## src/rtl/adder_pkg.sv

```systemverilog
// adder_pkg: FSM state encoding and add/subtract mode constants for serial_skip_adder.
package adder_pkg;
   typedef enum logic [1:0] {IDLE, RUN, DONE} state_t;
   localparam logic MODE_ADD = 1'b0;
   localparam logic MODE_SUB = 1'b1;
endpackage

```

## src/rtl/serial_skip_adder_if.sv

```systemverilog
// serial_skip_adder_if: operation request and result bundle for serial_skip_adder.
interface serial_skip_adder_if #(
   parameter int WIDTH = 16,
   parameter int BLK   = 4
);
   localparam int NBLK = WIDTH / BLK;
   localparam int CW   = $clog2(NBLK + 1);
   logic             start;
   logic             sub;
   logic [WIDTH-1:0] a;
   logic [WIDTH-1:0] b;
   logic             c_in;
   logic             busy;
   logic             done;
   logic [WIDTH-1:0] sum;
   logic             c_out;
   logic             ovf;
   logic [CW-1:0]    skip_cnt;
   modport master (output start, sub, a, b, c_in, input busy, done, sum, c_out, ovf, skip_cnt);
   modport slave  (input start, sub, a, b, c_in, output busy, done, sum, c_out, ovf, skip_cnt);
endinterface

```

## src/rtl/skip_block.sv

```systemverilog
// skip_block: combinational BLK-bit ripple adder with block propagate and carry into the top bit.
module skip_block #(
   parameter int BLK = 4
) (
   input  logic [BLK-1:0] a_i,
   input  logic [BLK-1:0] b_i,
   input  logic           c_i,
   output logic [BLK-1:0] s_o,
   output logic           p_o,
   output logic           c_o,
   output logic           cm_o
);
   assign {c_o, s_o} = {1'b0, a_i} + {1'b0, b_i} + {{BLK{1'b0}}, c_i};
   assign p_o        = &(a_i ^ b_i);
   // carry into the top bit recovered from its sum bit
   assign cm_o       = s_o[BLK-1] ^ a_i[BLK-1] ^ b_i[BLK-1];
endmodule

```

## src/rtl/serial_skip_adder.sv

```systemverilog
// serial_skip_adder: multi-cycle add/subtract processing one BLK-bit carry-skip block per cycle, LSB first.
module serial_skip_adder
   import adder_pkg::*;
#(
   parameter int WIDTH = 16,
   parameter int BLK   = 4
) (
   input  logic               clk,
   input  logic               rst,
   serial_skip_adder_if.slave bus
);
   localparam int NBLK = WIDTH / BLK;
   localparam int CW   = $clog2(NBLK + 1);
   localparam int IW   = (NBLK > 1) ? $clog2(NBLK) : 1;

   if (BLK <= 0 || WIDTH <= 0 || (WIDTH % BLK) != 0) begin : g_bad_width
      $error("serial_skip_adder: WIDTH must be a positive multiple of BLK");
   end

   state_t           state_q, state_d;
   logic [WIDTH-1:0] a_q, a_d, b_q, b_d, sum_q, sum_d;
   logic             carry_q, carry_d, c_out_q, c_out_d, ovf_q, ovf_d;
   logic [IW-1:0]    idx_q, idx_d;
   logic [CW-1:0]    skip_q, skip_d;
   logic [BLK-1:0]   blk_s;
   logic             blk_p, blk_co, blk_cm, blk_cout, last;

   skip_block #(.BLK(BLK)) u_blk (
      .a_i  (a_q[idx_q*BLK +: BLK]),
      .b_i  (b_q[idx_q*BLK +: BLK]),
      .c_i  (carry_q),
      .s_o  (blk_s),
      .p_o  (blk_p),
      .c_o  (blk_co),
      .cm_o (blk_cm)
   );

   // a fully propagating block passes its carry-in straight through
   assign blk_cout = blk_p ? carry_q : blk_co;
   assign last     = idx_q == IW'(NBLK - 1);

   always_comb begin
      state_d = state_q;
      a_d     = a_q;
      b_d     = b_q;
      sum_d   = sum_q;
      carry_d = carry_q;
      c_out_d = c_out_q;
      ovf_d   = ovf_q;
      idx_d   = idx_q;
      skip_d  = skip_q;
      if (state_q == IDLE && bus.start) begin
         state_d = RUN;
         a_d     = bus.a;
         b_d     = (bus.sub == MODE_SUB) ? ~bus.b : bus.b;
         carry_d = (bus.sub == MODE_SUB) ? ~bus.c_in : bus.c_in;
         idx_d   = '0;
         skip_d  = '0;
      end else if (state_q == RUN) begin
         sum_d[idx_q*BLK +: BLK] = blk_s;
         carry_d = blk_cout;
         skip_d  = skip_q + CW'(blk_p);
         idx_d   = idx_q + 1'b1;
         state_d = last ? DONE : RUN;
         c_out_d = last ? blk_cout : c_out_q;
         ovf_d   = last ? (blk_cm ^ blk_cout) : ovf_q;
      end else if (state_q == DONE) begin
         state_d = IDLE;
      end
   end

   always_ff @(posedge clk or posedge rst) begin
      if (rst) begin
         state_q <= IDLE;
         a_q     <= '0;
         b_q     <= '0;
         sum_q   <= '0;
         carry_q <= 1'b0;
         c_out_q <= 1'b0;
         ovf_q   <= 1'b0;
         idx_q   <= '0;
         skip_q  <= '0;
      end else begin
         state_q <= state_d;
         a_q     <= a_d;
         b_q     <= b_d;
         sum_q   <= sum_d;
         carry_q <= carry_d;
         c_out_q <= c_out_d;
         ovf_q   <= ovf_d;
         idx_q   <= idx_d;
         skip_q  <= skip_d;
      end
   end

   assign bus.busy     = state_q != IDLE;
   assign bus.done     = state_q == DONE;
   assign bus.sum      = sum_q;
   assign bus.c_out    = c_out_q;
   assign bus.ovf      = ovf_q;
   assign bus.skip_cnt = skip_q;
endmodule

```

## src/flat_wrapper.sv

```systemverilog
// flat-port wrapper written by rule: the top's interface ports become plain ports
module serial_skip_adder_flat import adder_pkg::*;
#(
   parameter int WIDTH = 16,
   parameter int BLK   = 4
)
  (clk, rst, bus_start, bus_sub, bus_a, bus_b, bus_c_in, bus_busy, bus_done, bus_sum, bus_c_out, bus_ovf, bus_skip_cnt);
  serial_skip_adder_if #(.WIDTH(WIDTH), .BLK(BLK)) bus_i ();
  input  logic clk;
  input  logic rst;
  input wire logic [$bits(bus_i.start)-1:0] bus_start;
  input wire logic [$bits(bus_i.sub)-1:0] bus_sub;
  input wire logic [$bits(bus_i.a)-1:0] bus_a;
  input wire logic [$bits(bus_i.b)-1:0] bus_b;
  input wire logic [$bits(bus_i.c_in)-1:0] bus_c_in;
  output wire logic [$bits(bus_i.busy)-1:0] bus_busy;
  output wire logic [$bits(bus_i.done)-1:0] bus_done;
  output wire logic [$bits(bus_i.sum)-1:0] bus_sum;
  output wire logic [$bits(bus_i.c_out)-1:0] bus_c_out;
  output wire logic [$bits(bus_i.ovf)-1:0] bus_ovf;
  output wire logic [$bits(bus_i.skip_cnt)-1:0] bus_skip_cnt;
  assign bus_i.start = bus_start;
  assign bus_i.sub = bus_sub;
  assign bus_i.a = bus_a;
  assign bus_i.b = bus_b;
  assign bus_i.c_in = bus_c_in;
  assign bus_busy = bus_i.busy;
  assign bus_done = bus_i.done;
  assign bus_sum = bus_i.sum;
  assign bus_c_out = bus_i.c_out;
  assign bus_ovf = bus_i.ovf;
  assign bus_skip_cnt = bus_i.skip_cnt;
  serial_skip_adder #(.WIDTH(WIDTH), .BLK(BLK)) u_core (.clk(clk), .rst(rst), .bus(bus_i));
endmodule
```

## config.mk

```make
export PLATFORM = asap7
export DESIGN_NAME = serial_skip_adder_flat
export DESIGN_NICKNAME = d
export VERILOG_FILES = /design/src/rtl/adder_pkg.sv /design/src/rtl/serial_skip_adder_if.sv /design/src/rtl/skip_block.sv /design/src/rtl/serial_skip_adder.sv /design/src/flat_wrapper.sv
export SDC_FILE = /design/constraint.sdc
export NUM_CORES = 1
export LEC_CHECK = 0
export BUFFER_PORTS_ARGS = -buffer_cell BUFx2_ASAP7_75t_R
export CAP_MARGIN = 20
export CELL_PAD_IN_SITES_DETAIL_PLACEMENT = 1
export CELL_PAD_IN_SITES_GLOBAL_PLACEMENT = 2
export CORE_ASPECT_RATIO = 1.25
export CORE_UTILIZATION = 40
export CORNER = WC
export DETAILED_ROUTE_END_ITERATION = 10
export PLACE_DENSITY_LB_ADDON = 0.15
export SLEW_MARGIN = 10
export SYNTH_ARGS = -nofsm -noshare
export SYNTH_HDL_FRONTEND = slang
export SYNTH_SLANG_ARGS = --single-unit
```

## constraint.sdc

```tcl
# times in ps, capacitances in fF
create_clock -name clk -period 1370 [get_ports clk]
set_clock_uncertainty 15 [all_clocks]
set_input_delay 137 -clock clk [delete_from_list [all_inputs] [get_ports clk]]
set_output_delay 137 -clock clk [all_outputs]
set_load 2 [all_outputs]
```

## asap7_excerpts/config.mk

```make
# Excerpt of asap7/config.mk
# The design's config.mk overrides what is set with ?=.
export DONT_USE_CELLS          = *x1p*_ASAP7* *xp*_ASAP7*
export DONT_USE_CELLS          += SDF* ICG*
export PLACE_DENSITY ?= 0.60
export MIN_ROUTING_LAYER       ?= M2
export MIN_CLK_ROUTING_LAYER   ?= M4
export MAX_ROUTING_LAYER       ?= M7
```

## asap7_excerpts/tech.lef

```lef
# Excerpt of asap7/lef/asap7_tech_1x_201209.lef
LAYER M2
  TYPE ROUTING ;
  DIRECTION HORIZONTAL ;
  WIDTH 0.018 ;
  PITCH 0.045 0.036 ;
END M2
LAYER M3
  TYPE ROUTING ;
  DIRECTION VERTICAL ;
  PITCH 0.036 ;
  WIDTH 0.018 ;
END M3
LAYER M4
  TYPE ROUTING ;
  DIRECTION HORIZONTAL ;
  PITCH 0.048 ;
  WIDTH 0.024 ;
END M4
LAYER M5
  TYPE ROUTING ;
  DIRECTION VERTICAL ;
  PITCH 0.048 ;
  WIDTH 0.024 ;
END M5
LAYER M6
  TYPE ROUTING ;
  DIRECTION HORIZONTAL ;
  PITCH 0.064 ;
  WIDTH 0.032 ;
END M6
LAYER M7
  TYPE ROUTING ;
  DIRECTION VERTICAL ;
  PITCH 0.064 ;
  WIDTH 0.032 ;
  TYPE ROUTING ;
  DIRECTION VERTICAL ;
END M7
# Excerpt of asap7/lef/asap7sc7p5t_28_R_1x_220121a.lef
SITE asap7sc7p5t
  CLASS CORE ;
  SIZE 0.054 BY 0.270 ;
END asap7sc7p5t
```

## asap7_excerpts/setRC.tcl

```tcl
# Excerpt of asap7/setRC.tcl
# kohm/um and fF/um, for estimates until the routed wires are extracted.
set_layer_rc -layer M2 -resistance 4.62311E-02 -capacitance 1.84542E-01
set_layer_rc -layer M3 -resistance 3.63251E-02 -capacitance 1.53955E-01
set_layer_rc -layer M4 -resistance 2.03083E-02 -capacitance 1.89434E-01
set_layer_rc -layer M5 -resistance 1.93005E-02 -capacitance 1.71593E-01
set_layer_rc -layer M6 -resistance 1.18619E-02 -capacitance 1.76146E-01
set_layer_rc -layer M7 -resistance 1.25311E-02 -capacitance 1.47030E-01
set_wire_rc -signal -resistance 3.23151E-02 -capacitance 1.73323E-01
set_wire_rc -clock -resistance 5.13971E-02 -capacitance 1.44549E-01
```

## asap7_excerpts/cells.lib

```liberty
/* An excerpt, not the whole library; the values are those that the flow read. Cells: for some kinds
   of gate, the type with the most total area after synthesis of run 1. Some cells of the worst
   setup path after layout of run 1 are included. Delay tables are given for some arcs of that path.
   Where several tables fit an arc's edges, the slowest sets its delay; tables that set no delay on
   this path are left out. The other tables are samples, cut to their first index points. All files
   have the units and conditions of the first. Everything else is left out. */
/* asap7/lib/NLDM/asap7sc7p5t_AO_RVT_SS_nldm_211120.lib.gz */
library (asap7sc7p5t_AO_RVT_SS_nldm_211120) {
  delay_model : table_lookup;
  capacitive_load_unit (1,ff);
  leakage_power_unit : "1pW";
  time_unit : "1ps";
  voltage_unit : "1V";
  nom_temperature : 100;
  nom_voltage : 0.63;
  operating_conditions (PVT_0P63V_100C) {
    process : 1;
    temperature : 100;
    voltage : 0.63;
  }
  lu_table_template (delay_template_7x7_x1) {
    variable_1 : input_net_transition;
    variable_2 : total_output_net_capacitance;
  }
  cell (AO211x2_ASAP7_75t_R) {
    area : 0.23328;
    leakage_power () {
      value : 2513.79;
    }
    pin (Y) {
      direction : output;
      function : "(A1 * A2) + (B) + (C)";
    }
    pin (A1) {
      direction : input;
      capacitance : 0.843544;
      rise_capacitance : 0.834482;
      fall_capacitance : 0.843544;
    }
    pin (A2) {
      direction : input;
      capacitance : 0.793978;
      rise_capacitance : 0.789468;
      fall_capacitance : 0.793978;
    }
    pin (B) {
      direction : input;
      capacitance : 0.768002;
      rise_capacitance : 0.759513;
      fall_capacitance : 0.768002;
    }
    pin (C) {
      direction : input;
      capacitance : 0.807729;
      rise_capacitance : 0.807729;
      fall_capacitance : 0.805662;
    }
  }
  cell (AOI22x1_ASAP7_75t_R) {
    area : 0.1458;
    pin (Y) {
      direction : output;
      function : "(!A1 * !B1) + (!A1 * !B2) + (!A2 * !B1) + (!A2 * !B2)";
      timing () {
        related_pin : "B1";
        timing_sense : negative_unate;
        timing_type : combinational;
        when : "(!A1 * A2 * B2)";
        cell_rise (delay_template_7x7_x1) {
          index_1 ("5, 10, 20, 40, 80, 160, 320");
          index_2 ("0.72, 1.44, 2.88, 5.76, 11.52, 23.04, 46.08");
          values ( \
            "18.035, 22.641, 31.8014, 50.047, 86.5025, 159.339, 304.922", \
            "19.529, 24.1511, 33.3162, 51.5716, 88.0051, 160.867, 306.453", \
            "22.141, 26.7896, 35.9567, 54.2671, 90.6963, 163.615, 309.208", \
            "26.8379, 31.8662, 41.0859, 59.3682, 95.9309, 168.751, 314.319", \
            "33.1966, 39.2999, 50.3458, 69.6549, 106.224, 179.032, 324.694", \
            "41.3811, 49.3934, 62.8459, 86.4371, 126.414, 198.965, 344.865", \
            "52.4308, 62.7285, 80.1178, 109.982, 157.926, 239.971, 387.057" \
          );
        }
      }
    }
    pin (A1) {
      direction : input;
      capacitance : 0.987656;
      rise_capacitance : 0.987656;
      fall_capacitance : 0.974567;
    }
    pin (A2) {
      direction : input;
      capacitance : 1.12209;
      rise_capacitance : 1.12209;
      fall_capacitance : 1.12164;
    }
    pin (B1) {
      direction : input;
      capacitance : 0.901128;
      rise_capacitance : 0.901128;
      fall_capacitance : 0.89825;
    }
    pin (B2) {
      direction : input;
      capacitance : 1.03835;
      rise_capacitance : 1.02874;
      fall_capacitance : 1.03835;
    }
  }
}
/* asap7/lib/NLDM/asap7sc7p5t_OA_RVT_SS_nldm_211120.lib.gz */
library (asap7sc7p5t_OA_RVT_SS_nldm_211120) {
  cell (OA21x2_ASAP7_75t_R) {
    area : 0.10206;
    leakage_power () {
      value : 2495.68;
    }
    pin (Y) {
      direction : output;
      function : "(A1 * B) + (A2 * B)";
    }
    pin (A1) {
      direction : input;
      capacitance : 0.513005;
      rise_capacitance : 0.508331;
      fall_capacitance : 0.513005;
    }
    pin (A2) {
      direction : input;
      capacitance : 0.542924;
      rise_capacitance : 0.542924;
      fall_capacitance : 0.542145;
    }
    pin (B) {
      direction : input;
      capacitance : 0.531608;
      rise_capacitance : 0.531608;
      fall_capacitance : 0.525547;
    }
  }
}
/* asap7/lib/NLDM/asap7sc7p5t_SEQ_RVT_SS_nldm_220123.lib */
library (asap7sc7p5t_SEQ_RVT_SS_nldm_220123) {
  power_lut_template (passive_power_template_7x1) {
    variable_1 : input_transition_time;
  }
  cell (DFFASRHQNx1_ASAP7_75t_R) {
    area : 0.37908;
    leakage_power () {
      value : 4004.39;
    }
    pin (QN) {
      direction : output;
      function : "IQN";
    }
    pin (CLK) {
      direction : input;
      capacitance : 0.433982;
      rise_capacitance : 0.433982;
      fall_capacitance : 0.433396;
      internal_power () {
        when : "(!D * !RESETN * !SETN * !QN)";
        rise_power (passive_power_template_7x1) {
          index_1 ("5, 10");
          values ( \
            "0.212268, 0.210696" \
          );
        }
      }
    }
    pin (D) {
      direction : input;
      capacitance : 0.527811;
      rise_capacitance : 0.527811;
      fall_capacitance : 0.521693;
    }
    pin (RESETN) {
      direction : input;
      capacitance : 0.704025;
      rise_capacitance : 0.704025;
      fall_capacitance : 0.701066;
    }
    pin (SETN) {
      direction : input;
      capacitance : 1.02641;
      rise_capacitance : 1.02641;
      fall_capacitance : 1.0259;
    }
    ff (IQN,IQNN) {
      clear : "!SETN";
      clocked_on : "CLK";
      next_state : "!D";
      preset : "!RESETN";
    }
  }
}
/* asap7/lib/NLDM/asap7sc7p5t_SIMPLE_RVT_SS_nldm_211120.lib.gz */
library (asap7sc7p5t_SIMPLE_RVT_SS_nldm_211120) {
  lu_table_template (delay_template_7x7_x1) {
    variable_1 : input_net_transition;
    variable_2 : total_output_net_capacitance;
  }
  power_lut_template (power_template_7x7_x1) {
    variable_1 : input_transition_time;
    variable_2 : total_output_net_capacitance;
  }
  cell (AND3x1_ASAP7_75t_R) {
    area : 0.08748;
    pin (Y) {
      direction : output;
      function : "(A * B * C)";
      timing () {
        related_pin : "A";
        timing_sense : positive_unate;
        timing_type : combinational;
        cell_fall (delay_template_7x7_x1) {
          index_1 ("5, 10, 20, 40, 80, 160, 320");
          index_2 ("0.72, 1.44, 2.88, 5.76, 11.52, 23.04, 46.08");
          values ( \
            "20.3433, 24.3182, 31.5829, 45.6314, 73.5266, 129.198, 240.483", \
            "22.1466, 26.0418, 33.3103, 47.3759, 75.2738, 130.938, 242.223", \
            "25.5733, 29.5653, 36.8528, 50.918, 78.8124, 134.488, 245.773", \
            "31.5268, 35.6471, 42.928, 56.9762, 84.9954, 140.314, 251.56", \
            "39.0155, 43.3676, 50.9563, 65.2074, 92.8051, 148.729, 260.008", \
            "48.3919, 53.1003, 61.0556, 75.4453, 103.541, 159.415, 270.581", \
            "59.8164, 65.1734, 73.7563, 88.4899, 116.659, 172.32, 283.826" \
          );
        }
      }
    }
    pin (A) {
      direction : input;
      capacitance : 0.548668;
      rise_capacitance : 0.547046;
      fall_capacitance : 0.548668;
    }
    pin (B) {
      direction : input;
      capacitance : 0.511133;
      rise_capacitance : 0.511133;
      fall_capacitance : 0.501984;
    }
    pin (C) {
      direction : input;
      capacitance : 0.510343;
      rise_capacitance : 0.510343;
      fall_capacitance : 0.499426;
    }
  }
  cell (NAND2x1_ASAP7_75t_R) {
    area : 0.08748;
    leakage_power () {
      value : 1019.9;
    }
    pin (Y) {
      direction : output;
      function : "(!A) + (!B)";
      internal_power () {
        related_pin : "B";
        rise_power (power_template_7x7_x1) {
          index_1 ("5, 10, 20");
          index_2 ("0.72, 1.44, 2.88");
          values ( \
            "0.154834, 0.159677, 0.1632", \
            "0.148475, 0.154539, 0.158739", \
            "0.143537, 0.146808, 0.152931" \
          );
        }
      }
    }
    pin (A) {
      direction : input;
      capacitance : 0.924899;
      rise_capacitance : 0.924899;
      fall_capacitance : 0.89242;
    }
    pin (B) {
      direction : input;
      capacitance : 0.924444;
      rise_capacitance : 0.924352;
      fall_capacitance : 0.924444;
    }
  }
  cell (OR4x1_ASAP7_75t_R) {
    area : 0.10206;
    pin (Y) {
      direction : output;
      function : "(A) + (B) + (C) + (D)";
      timing () {
        related_pin : "D";
        timing_sense : positive_unate;
        timing_type : combinational;
        cell_fall (delay_template_7x7_x1) {
          index_1 ("5, 10, 20, 40, 80, 160, 320");
          index_2 ("0.72, 1.44, 2.88, 5.76, 11.52, 23.04, 46.08");
          values ( \
            "56.8821, 63.1783, 73.3117, 90.016, 119.582, 175.923, 287.422", \
            "57.9101, 64.2198, 74.318, 91.0416, 120.609, 176.954, 288.462", \
            "59.705, 66.0229, 76.118, 92.8381, 122.403, 178.752, 290.258", \
            "62.8918, 69.2171, 79.3043, 96.0238, 125.631, 181.93, 293.455", \
            "68.3739, 74.7798, 84.9038, 101.72, 131.353, 187.615, 299.114", \
            "75.2236, 81.9544, 92.5313, 109.861, 140.027, 196.596, 308.073", \
            "85.4376, 92.6479, 103.887, 121.816, 152.666, 209.758, 321.758" \
          );
        }
      }
    }
    pin (A) {
      direction : input;
      capacitance : 0.553988;
      rise_capacitance : 0.553988;
      fall_capacitance : 0.55117;
    }
    pin (B) {
      direction : input;
      capacitance : 0.50988;
      rise_capacitance : 0.503481;
      fall_capacitance : 0.50988;
    }
    pin (C) {
      direction : input;
      capacitance : 0.505853;
      rise_capacitance : 0.497947;
      fall_capacitance : 0.505853;
    }
    pin (D) {
      direction : input;
      capacitance : 0.524946;
      rise_capacitance : 0.515291;
      fall_capacitance : 0.524946;
    }
  }
}
```

# Word level (Yosys, flattened, before mapping)
# Cells that the tools add are included.
# Widths: inputs -> output; s select.
[totals]
ff_bits = 58
inputBits = 37
word_cells = 50
[classes]
add_sub_neg = 5
eq_ne = 3
n_shift = 4
muxes = 14
n_bitwise = 7
n_reduce_logical = 8
[ops]
columns = ["operator", "count"]
rows = [
  ["$neg 4->34", 1],
  ["$shift 4x34->16 const A", 1],
  ["$shiftx 4x34->16", 1],
  ["$shiftx 16x5->4", 2],
  ["$bwmux 16", 1],
  ["$mux 16", 1],
  ["$not 16->16", 1],
  ["$mux 2", 6],
  ["$mux 3", 2],
  ["$add 4x4->5", 1],
  ["$add 5x1->5", 1],
  ["$eq 2x2->1 const B", 2],
  ["$mux 1", 4],
  ["$reduce_and 4->1", 1],
  ["$reduce_bool 2->1", 2],
  ["$xor 4x4->4", 1],
  ["$add 3x1->3", 1],
  ["$reduce_and 3->1", 1],
  ["$reduce_bool 3->1", 1],
  ["$xor 1x1->1", 3],
  ["$add 2x1->2 const B", 1],
  ["$eq 2x1->1 const B", 1],
  ["$logic_not 2->1", 1],
  ["$not 1->1", 2],
  ["other kinds (2)", 2],
]

# Logic depth before layout (Yosys ltp)
# Gate-level depths: netlist of run 1.
[logic_depth]
word_depth = 6
mapped_depth = 12
ltp_nobuf = 11

# Hierarchy
# Synthesis of run 1 repeated with hierarchy kept, for this count alone.
[unflattened]
hier_cells = 334
area_unflattened_um2 = 48.814
[modules_own_cells]
columns = ["mod", "instances", "cells_each", "area_each_um2"]
rows = [
  ["serial_skip_adder", 1, 309, 45.577],
  ["skip_block", 1, 25, 3.237],
]

# Worst setup path before layout of run 1
# OpenSTA, ideal clock, no wires.
[synth_path]
path_kind = "register -> register"
startpoint = "reg u_core.idx_q[1]"
endpoint = "reg u_core.ovf_q, in the netlist u_core.bus.ovf"
setup_ps = 34.8
arrival_ps = 573.0
required_ps = 1320.2
setup_slack_ps = 747.2
path_stages_with_launch = 13
n_path_buf = 1
path_cell_list = "DFFASRHQNx1 > BUFx6f > AND2x2 > AO211x2 > AND2x2 > FAx1 > INVx1 > FAx1 > INVx1 > AND3x1 > OR4x1 > AOI22x1 > OA31x2"
[synth_via]
elab_chain_cells = 6
word_cells_on_any_way = 12
cone_classes = "add/sub: 2; eq/ne: 1; shift: 2; mux: 1; bitwise: 4; reduce/logical: 2"
[synth_lines]
columns = ["item", "line", "text"]
rows = [
  ["from (decl)", "serial_skip_adder.sv:23", "logic [IW-1:0] idx_q, idx_d;"],
  ["from (signal assigned)", "serial_skip_adder.sv:91", "idx_q <= idx_d;"],
  ["$shiftx 16x5->4, on equally long branches", "serial_skip_adder.sv:29, serial_skip_adder.sv:30", ""],
  ["$add 4x4->5", "skip_block.sv:13", "assign {c_o, s_o} = {1'b0, a_i} + {1'b0, b_i} + {{BLK{1'b0}}, c_i};"],
  ["$add 5x1->5", "skip_block.sv:13", ""],
  ["$xor 1x1->1 (2 in series)", "skip_block.sv:16", "assign cm_o = s_o[BLK-1] ^ a_i[BLK-1] ^ b_i[BLK-1];"],
  ["$xor 1x1->1", "serial_skip_adder.sv:66", "ovf_d = last ? (blk_cm ^ blk_cout) : ovf_q;"],
  ["to (signal assigned)", "serial_skip_adder.sv:90", "ovf_q <= ovf_d;"],
  ["to (decl)", "serial_skip_adder.sv:22", "logic carry_q, carry_d, c_out_q, c_out_d, ovf_q, ovf_d;"],
]
# Parallel ways exist; a longest one is shown, timed or not.
# A chain may end at the register's enable or synchronous reset.

# Worst setup path after layout of run 1
[layout_path]
startpoint = "reg u_core.idx_q[0]"
endpoint = "reg u_core.ovf_q, in the netlist u_core.bus.ovf"
# The elaborated chain is that of the path after synthesis.

# Use of the excerpt's cells after synthesis of run 1
[synth_cell_usage]
columns = ["cell_type", "count", "total_area_um2"]
rows = [
  ["DFFASRHQNx1", 58, 21.987],
  ["NAND2x1", 60, 5.249],
  ["OA21x2", 45, 4.593],
  ["AO211x2", 18, 4.199],
  ["AOI22x1", 3, 0.437],
  ["AND3x1", 3, 0.262],
  ["OR4x1", 2, 0.204],
  ["other types (28)", 158, 16.884],
  ["all cells", 347, 53.815],
]

# Cell delays on the worst setup path of the routed design of run 1
# Extracted parasitics: loads include the wires, and delays are computed at the effective capacitance, not at the whole load.
[layout_path_start]
path_kind = "register -> register"
launch_clock_arrival_ps = 88.0
[layout_path_arcs]
columns = ["cell_type", "arc", "edge_in_out", "input_wire_delay_ps", "in_slew_ps", "load_fF", "arc_delay_ps", "out_arrival_ps"]
rows = [
  ["DFFASRHQNx1", "CLK to QN", "rise to rise", 0.0, 30.0, 0.54, 82.4, 170.5],
  ["BUFx2", "A to Y", "rise to rise", 0.0, 26.4, 25.13, 105.0, 275.5],
  ["INVx1", "A to Y", "rise to fall", 4.4, 197.5, 10.77, 124.9, 404.8],
  ["AO211x2", "C to Y", "fall to fall", 1.5, 155.9, 1.09, 59.3, 465.6],
  ["AND2x2", "B to Y", "fall to fall", 0.1, 18.8, 2.14, 35.5, 501.2],
  ["FAx1", "B to CON", "fall to rise", 0.2, 19.1, 1.14, 40.6, 542.0],
  ["INVx1", "A to Y", "rise to fall", 0.1, 70.9, 1.64, 31.7, 573.8],
  ["FAx1", "CI to CON", "fall to rise", 0.1, 34.0, 1.59, 47.7, 621.6],
  ["INVx1", "A to Y", "rise to fall", 0.1, 76.3, 1.43, 31.2, 652.9],
  ["AND3x1", "A to Y", "fall to fall", 0.1, 33.0, 0.76, 29.6, 682.6],
  ["OR4x1", "D to Y", "fall to fall", 0.1, 13.1, 2.66, 73.2, 755.9],
  ["AOI22x1", "B1 to Y", "fall to rise", 0.2, 42.9, 1.18, 30.5, 786.7],
  ["OA31x2", "A3 to Y", "rise to rise", 0.1, 40.4, 0.68, 44.2, 831.1],
]
[layout_capture]
arrival_ps = 831.1
required_ps = 1419.4
setup_slack_ps = 588.3

==> run summary, run 1 <==
Post-CTS setup buffers: 0
GR Util M3: 14.6%
TritonCTS buffer count: 9
#FFs+latches synth: 58
Synth-to-Final Area Change: 18.2%
Placed Area: 62.0 sq um
Die ar.: 185 sq um
DRC: 0
Initial Utilization: 41.1%
Outcome: finished, final reports clean
Critical path arrival: 831 ps
DRT Pass-1 Iters: 4
Hold Slack: 58.8 ps
Resized Gates After CTS: 0
M2 Use GR: 14.4%
Slew @ Worst Pin: 220 ps
Share of the yosys chip area belonging to registers: 40.9%
Total vias in the final route: 3380
GP Congestion: 0.559
Vias in the first global route: 3448
PD cells: 4620 nW/um^2
Gr ovfl total: 0
Gr usage total: 6.97%
Final HPWL DP: 772 microns
Worst Setup End Kind: flip-flop
Vias per Instance: 6.11
Cell count after synthesis: 347
Worst hold-check path type: in2async
Clk sinks: 58
Setup_tns: 0 ps
Non-Filler Instances: 553
Largest net degree at the start of global routing: 69
Grt peak-use layer: M3
Max clock buf depth: 2
Final setup vio count: 0
Worst-path clk slew: 30 ps
Placed cells: 539
Hold Vio Cnt, Final: 0
Row cnt: 47
R2r setup slk: 588 ps
CP Class: reg2reg
CTS Root Cell: BUFx4
Chip width: 12.4 microns
First-pass GRT wire length: 1.65 mm
Per-cell routed wire length: 1.83 microns
Peak supply drop: 1300 uV
Post-Syn Area: 53.8 sq um
Max FO, Critical Path: 30
Post-synth cell types: 35
Core area: 131 sq um
Unrepaired setup endpoints after global routing: false
Synth warnings: 1
Startpoint types: flip-flop
Die Ht: 15.0 microns
I/O Buffers: 59
Max Cap Viol: 0
Avg Cell Area, Syn: 0.155 sq um
Leak: 0.530 uW
H-tree levels: 3
Cts hold-fix bufs: 0
Overall routed net length: 1.01 mm
Fin crit period: 782 ps
Fin area: 63.6 sq um
I/O pin count: 60
Fmax: 1280 MHz
DRT iter0 DRCs: 90
Ratio of cells with drive above 1 in the final layout: 42.3%
Final Cycle Share: 57.1%
M4 usage: 2.42%
Antenna Nets Post-Route: 0
Antenna Diode Count: 0
Final-layout fill cell count: 848
WP data required: 1419 ps
Max Slew Vio Count: 0
CTS tree: done
Worst skew pair latency: 89 ps
Rel. slew slack: 31.2%
Final net count: 495
-- metrics by stage --
stage          setup WS [ps]  power, uW  utilization (%)
2_1_floorplan            747        240                -
3_3_place_gp             592        264             47.3
3_5_place_dp             587        266             47.3
4_1_cts                  587        297             48.6
5_1_grt                  563        308             48.6
6_report                 588        294             48.6
-- power by group --
part	switching (uW)	internal [uW]	total [uW]
Sequential	16.5	69.2	85.8
Clock	13.6	16.7	30.3
Combinational	92.7	85.0	178
Total	123	171	294
-- placed cells by master, fill, tap and decap left out, types with 2 or more instances in the layout --
cell,n
AND2x2,23
AND3x1,3
AND4x1,6
AO211x2,18
AO21x1,6
AO221x1,7
AO22x1,2
AO31x2,2
AOI211x1,10
AOI21x1,7
AOI22x1,3
BUFx10,2
BUFx2,63
BUFx4,9
DFFASRHQNx1,58
FAx1,2
INVx1,29
INVx3,2
NAND2x1,60
NOR2x1,2
OA21x2,45
OA31x2,6
OR3x1,6
OR4x1,2
TIEHIx1,58
XNOR2x2,2
XOR2x2,16
-- logic make-up after synthesis --
| family | after synthesis | synth area share [%] |
|---|---|---|
| simple gates | 105 | 17.5 |
| compound gates | 109 | 29.3 |
| buf+inv | 53 | 5.85 |
| xor+xnor | 18 | 5.36 |
| other cells | 1 | 0.0813 |
| fa+ha+maj | 3 | 1.00 |
| flops | 58 | 40.9 |
-- critical path: stages, from the launching register on --
cell and delay (ps):
DFFASRHQNx1 82, BUFx2 105, INVx1 125, AO211x2 59
AND2x2 35, FAx1 41, INVx1 32, FAx1 48
INVx1 31, AND3x1 30, OR4x1 73, AOI22x1 31
OA31x2 44
-- Yosys cell counts --
library cell | count | area [sq um]
AND2x2 | 23 | 2.01
AND3x1 | 3 | 0.262
AND3x2 | 1 | 0.102
AND4x1 | 6 | 0.612
AO211x2 | 18 | 4.20
AO21x1 | 6 | 0.525
AO221x1 | 7 | 1.02
AO22x1 | 2 | 0.262
AO22x2 | 1 | 0.146
AO31x2 | 2 | 0.467
AOI211x1 | 10 | 1.75
AOI21x1 | 7 | 0.816
AOI22x1 | 3 | 0.437
BUFx2 | 17 | 1.24
BUFx3 | 3 | 0.262
BUFx4f | 1 | 0.117
BUFx6f | 1 | 0.146
DFFASRHQNx1 | 58 | 22.0
FAx1 | 2 | 0.408
INVx1 | 30 | 1.31
INVx3 | 1 | 0.0729
MAJx2 | 1 | 0.131
NAND2x1 | 60 | 5.25
NAND3x1 | 1 | 0.160
NOR2x1 | 2 | 0.175
OA21x2 | 45 | 4.59
OA31x2 | 6 | 1.31
OAI21x1 | 1 | 0.117
OAI22x1 | 1 | 0.146
OR3x1 | 6 | 0.525
OR4x1 | 2 | 0.204
OR5x1 | 1 | 0.117
TIEHIx1 | 1 | 0.0437
XNOR2x2 | 2 | 0.321
XOR2x2 | 16 | 2.57
-- routing by layer --
metal / vias up / wire, microns
M7: - / 0
M6: 0 / 0
M5: 0 / 40
M4: 37 / 61
M3: 102 / 529
M2: 1900 / 378
M1: 1341 / -
-- layout make-up --
| class | instances | area, sq um | share of cell area (%) |
|---|---|---|---|
| Clock buffer | 13 | 1.57 | 2.48 |
| Clock inverter | 1 | 0.0875 | 0.138 |
| Inverter | 31 | 1.41 | 2.22 |
| Multi-Input combinational cell | 235 | 28.6 | 45.0 |
| Sequential cell | 58 | 22.0 | 34.6 |
| Tap cell | 94 | 2.74 | 4.31 |
| Tie cell | 58 | 2.54 | 3.99 |
| Timing Repair Buffer | 63 | 4.64 | 7.29 |
-- flip-flops by register name, indices dropped and copies added, names as in the netlist --
register and count:
u_core.a_q 16, u_core.b_q 16, u_core.bus.c_out 1, u_core.bus.ovf 1, u_core.bus.skip_cnt 3, u_core.bus.sum 16, u_core.carry_q 1, u_core.idx_q 2
u_core.state_q 2
-- final timing paths --
path,start,end,depth (start not counted)
worst max-delay path,u_core.idx_q[0]$_DFFE_PP0P_,u_core.bus.ovf$_DFFE_PP0P_,12
worst min-delay path,rst,u_core.bus.sum[12]$_DFFE_PP0P_,2
worst max register to register,u_core.idx_q[0]$_DFFE_PP0P_,u_core.bus.ovf$_DFFE_PP0P_,12
worst min register to register,u_core.a_q[2]$_DFFE_PP0P_,u_core.a_q[2]$_DFFE_PP0P_,2
max in group asynchronous,rst,u_core.b_q[0]$_DFFE_PP0P_,3
min in group clk,bus_a[13],u_core.a_q[13]$_DFFE_PP0P_,2
No activity file was read; power rests on OpenSTA's default activity.
==> run 2, diff against run 1 <==
clock period = 720 ps   (was 1370 ps; I/O delays follow)
==> run 2 against run 1 <==
Effect of this change:
- global-route usage is 0.20 points higher
- count of clock-buffer cells in the layout stayed put
- worst setup slack worse by 510 ps
- critical path type unchanged
- critical endpoint unchanged
- largest cell class unchanged
- largest power group unchanged
==> run summary, run 2 (synthesis gave the netlist of run 1 again) <==
Outcome: finished, final reports clean
Overall routed net length: 1.02 mm
DRT M2 WL: 382 microns
Slew @ Worst Pin: 195 ps
Worst Setup End Kind: flip-flop
Worst R2R Path Depth: 11
Top Family by Delay on Critical Path: simple AND/OR/NAND/NOR gates
Row cnt: 47
PD cells: 8610 nW/um^2
Placed cells: 544
Vias per Instance: 6.06
Fmax: 1550 MHz
Hold Vio Cnt, Final: 0
Startpoint types: flip-flop
Gr ovfl total: 0
GP Congestion: 0.558
Startpoint of the worst register-to-register path: u_core.idx_q[1]$_DFFE_PP0P_
Non-Filler Instances: 575
Worst stage delay on the critical path: 134 ps
Final HPWL DP: 797 microns
Chip width: 12.4 microns
Most common cell after layout, fill and taps aside: BUFx2
Max Slew Vio Count: 0
Core area: 131 sq um
M3 Wirelength: 546 microns
M4 Routed Length: 58 microns
CTS Root Cell: BUFx4
Antenna Diode Count: 0
Worst hold-check path type: in2async
WP data required: 766 ps
Die Ht: 15.0 microns
Peak supply drop: 2780 uV
Worst-path clk slew: 31 ps
Vias in the first global route: 3485
Worst path bufs/invs: 3
Max clock buf depth: 2
Combinational share of power: 61.1%
Final Cycle Share: 89.8%
Setup WS post-layout: 73.4 ps
CTS tree: done
Critical path arrival: 693 ps
Final net count: 516
Largest net degree at the start of global routing: 54
First-pass GRT wire length: 1.72 mm
Unrepaired setup endpoints after global routing: false
DRC: 0
Worst skew pair latency: 90 ps
R2r setup slk: 73 ps
H-tree levels: 3
Sequential share of power: 29.5%
P_sw: 235 uW
Crit path cell chain: INVx3 > AO211x2 > AND2x2 > FAx1 > INVx1 > FAx1 > INVx1 > AND3x1 > OR4x1 > AND4x1 > OA31x2
Post-place setup slack: 76.5 ps
Switch share: 42.0%
Resized Gates After CTS: 0
Ratio of cells with drive above 1 in the final layout: 44.9%
TritonCTS buffer count: 9
DRT Pass-1 Iters: 4
Antenna Nets Post-Route: 0
CP Class: reg2reg
CP max-delay cell: DFFASRHQNx1
Total vias in the final route: 3486
I/O Buffers: 59
Fin crit period: 647 ps
Leak: 0.548 uW
I/O pin count: 60
Synth-to-Final Area Change: 20.9%
Reg2reg end: u_core.bus.ovf$_DFFE_PP0P_
Die ar.: 185 sq um
Per-cell routed wire length: 1.78 microns
Final setup vio count: 0
Max Cap Viol: 0
Max FO, Critical Path: 16
Clock network power share: 9.4%
Gr usage total: 7.17%
Setup_tns: 0 ps
Total Power: 560 uW
Clk sinks: 58
P_int: 324 uW
Most frequent cells in the layout: BUFx2 (85), NAND2x1 (60), DFFASRHQNx1 (58), TIEHIx1 (58), OA21x2 (45)
Initial Utilization: 41.1%
DRT iter0 DRCs: 86
Rel. slew slack: 39.1%
==> run 2: cell types whose count changed in the layout (fill, tap and decap cells not counted) <==
cell    change
BUFx10      -1
BUFx2      +22
BUFx6f      +1
BUFx8       -1
INVx3       +2
INVx4       -1
==> run 2: per-stage QoR <==
step | instance area (sq um) | hold slack (ps) | utilization, %
4_1_cts | 65.0 | 13.5 | 49.7
2_1_floorplan | 56.3 | 71.8 | -
5_1_grt | 65.0 | 12.2 | 49.7
3_5_place_dp | 62.4 | 87.7 | 47.7
3_3_place_gp | 62.4 | 87.4 | 47.7
6_report | 65.0 | 11.5 | 49.7
==> run 2: worst max path at each step <==
stage	startpoint	end	slack, ps	depth (start not counted)
after floorplan	u_core.idx_q[1]$_DFFE_PP0P_	u_core.bus.ovf$_DFFE_PP0P_	97	12
after global placement	u_core.idx_q[1]$_DFFE_PP0P_	u_core.bus.ovf$_DFFE_PP0P_	93	11
after detailed placement	u_core.idx_q[1]$_DFFE_PP0P_	u_core.bus.ovf$_DFFE_PP0P_	76	11
after CTS	u_core.idx_q[1]$_DFFE_PP0P_	u_core.bus.ovf$_DFFE_PP0P_	75	11
after global routing	u_core.idx_q[1]$_DFFE_PP0P_	u_core.bus.ovf$_DFFE_PP0P_	50	11
final	u_core.idx_q[1]$_DFFE_PP0P_	u_core.bus.ovf$_DFFE_PP0P_	73	11
==> run 2: metal layers <==
metal,track usage (%),share of wire (%)
M2,14.4,37
M3,15.5,53
M4,2.35,5.7
M5,2.59,3.4
M6,0,0
M7,0,0
==> run 2: cell type report <==
cell class                      count  area, sq um
Sequential cell                    58         22.0
Fill cell                         865         65.8
Multi-Input combinational cell    235         28.6
Inverter                           31         1.41
Clock inverter                      2        0.146
Timing Repair Buffer               84         6.24
Tap cell                           94         2.74
Clock buffer                       13         1.34
Tie cell                           58         2.54
==> run 2: what timing repair did <==
action / 4_1_cts / 5_1_grt
setup endpoints to repair: 0 / 0
hold endpoints to repair: 16 / 0
hold buffers: 16 / 0
setup buffers: 0 / 0
==> run 2: power groups by stage <==
stage | Clock, uW | Sequential, uW | Combinational (uW)
after floorplan | 0 | 160 | 296
after global placement | 0 | 168 | 340
after global routing | 55.8 | 168 | 362
after CTS | 53.4 | 166 | 346
final | 52.7 | 165 | 342
after detailed placement | 0 | 168 | 344
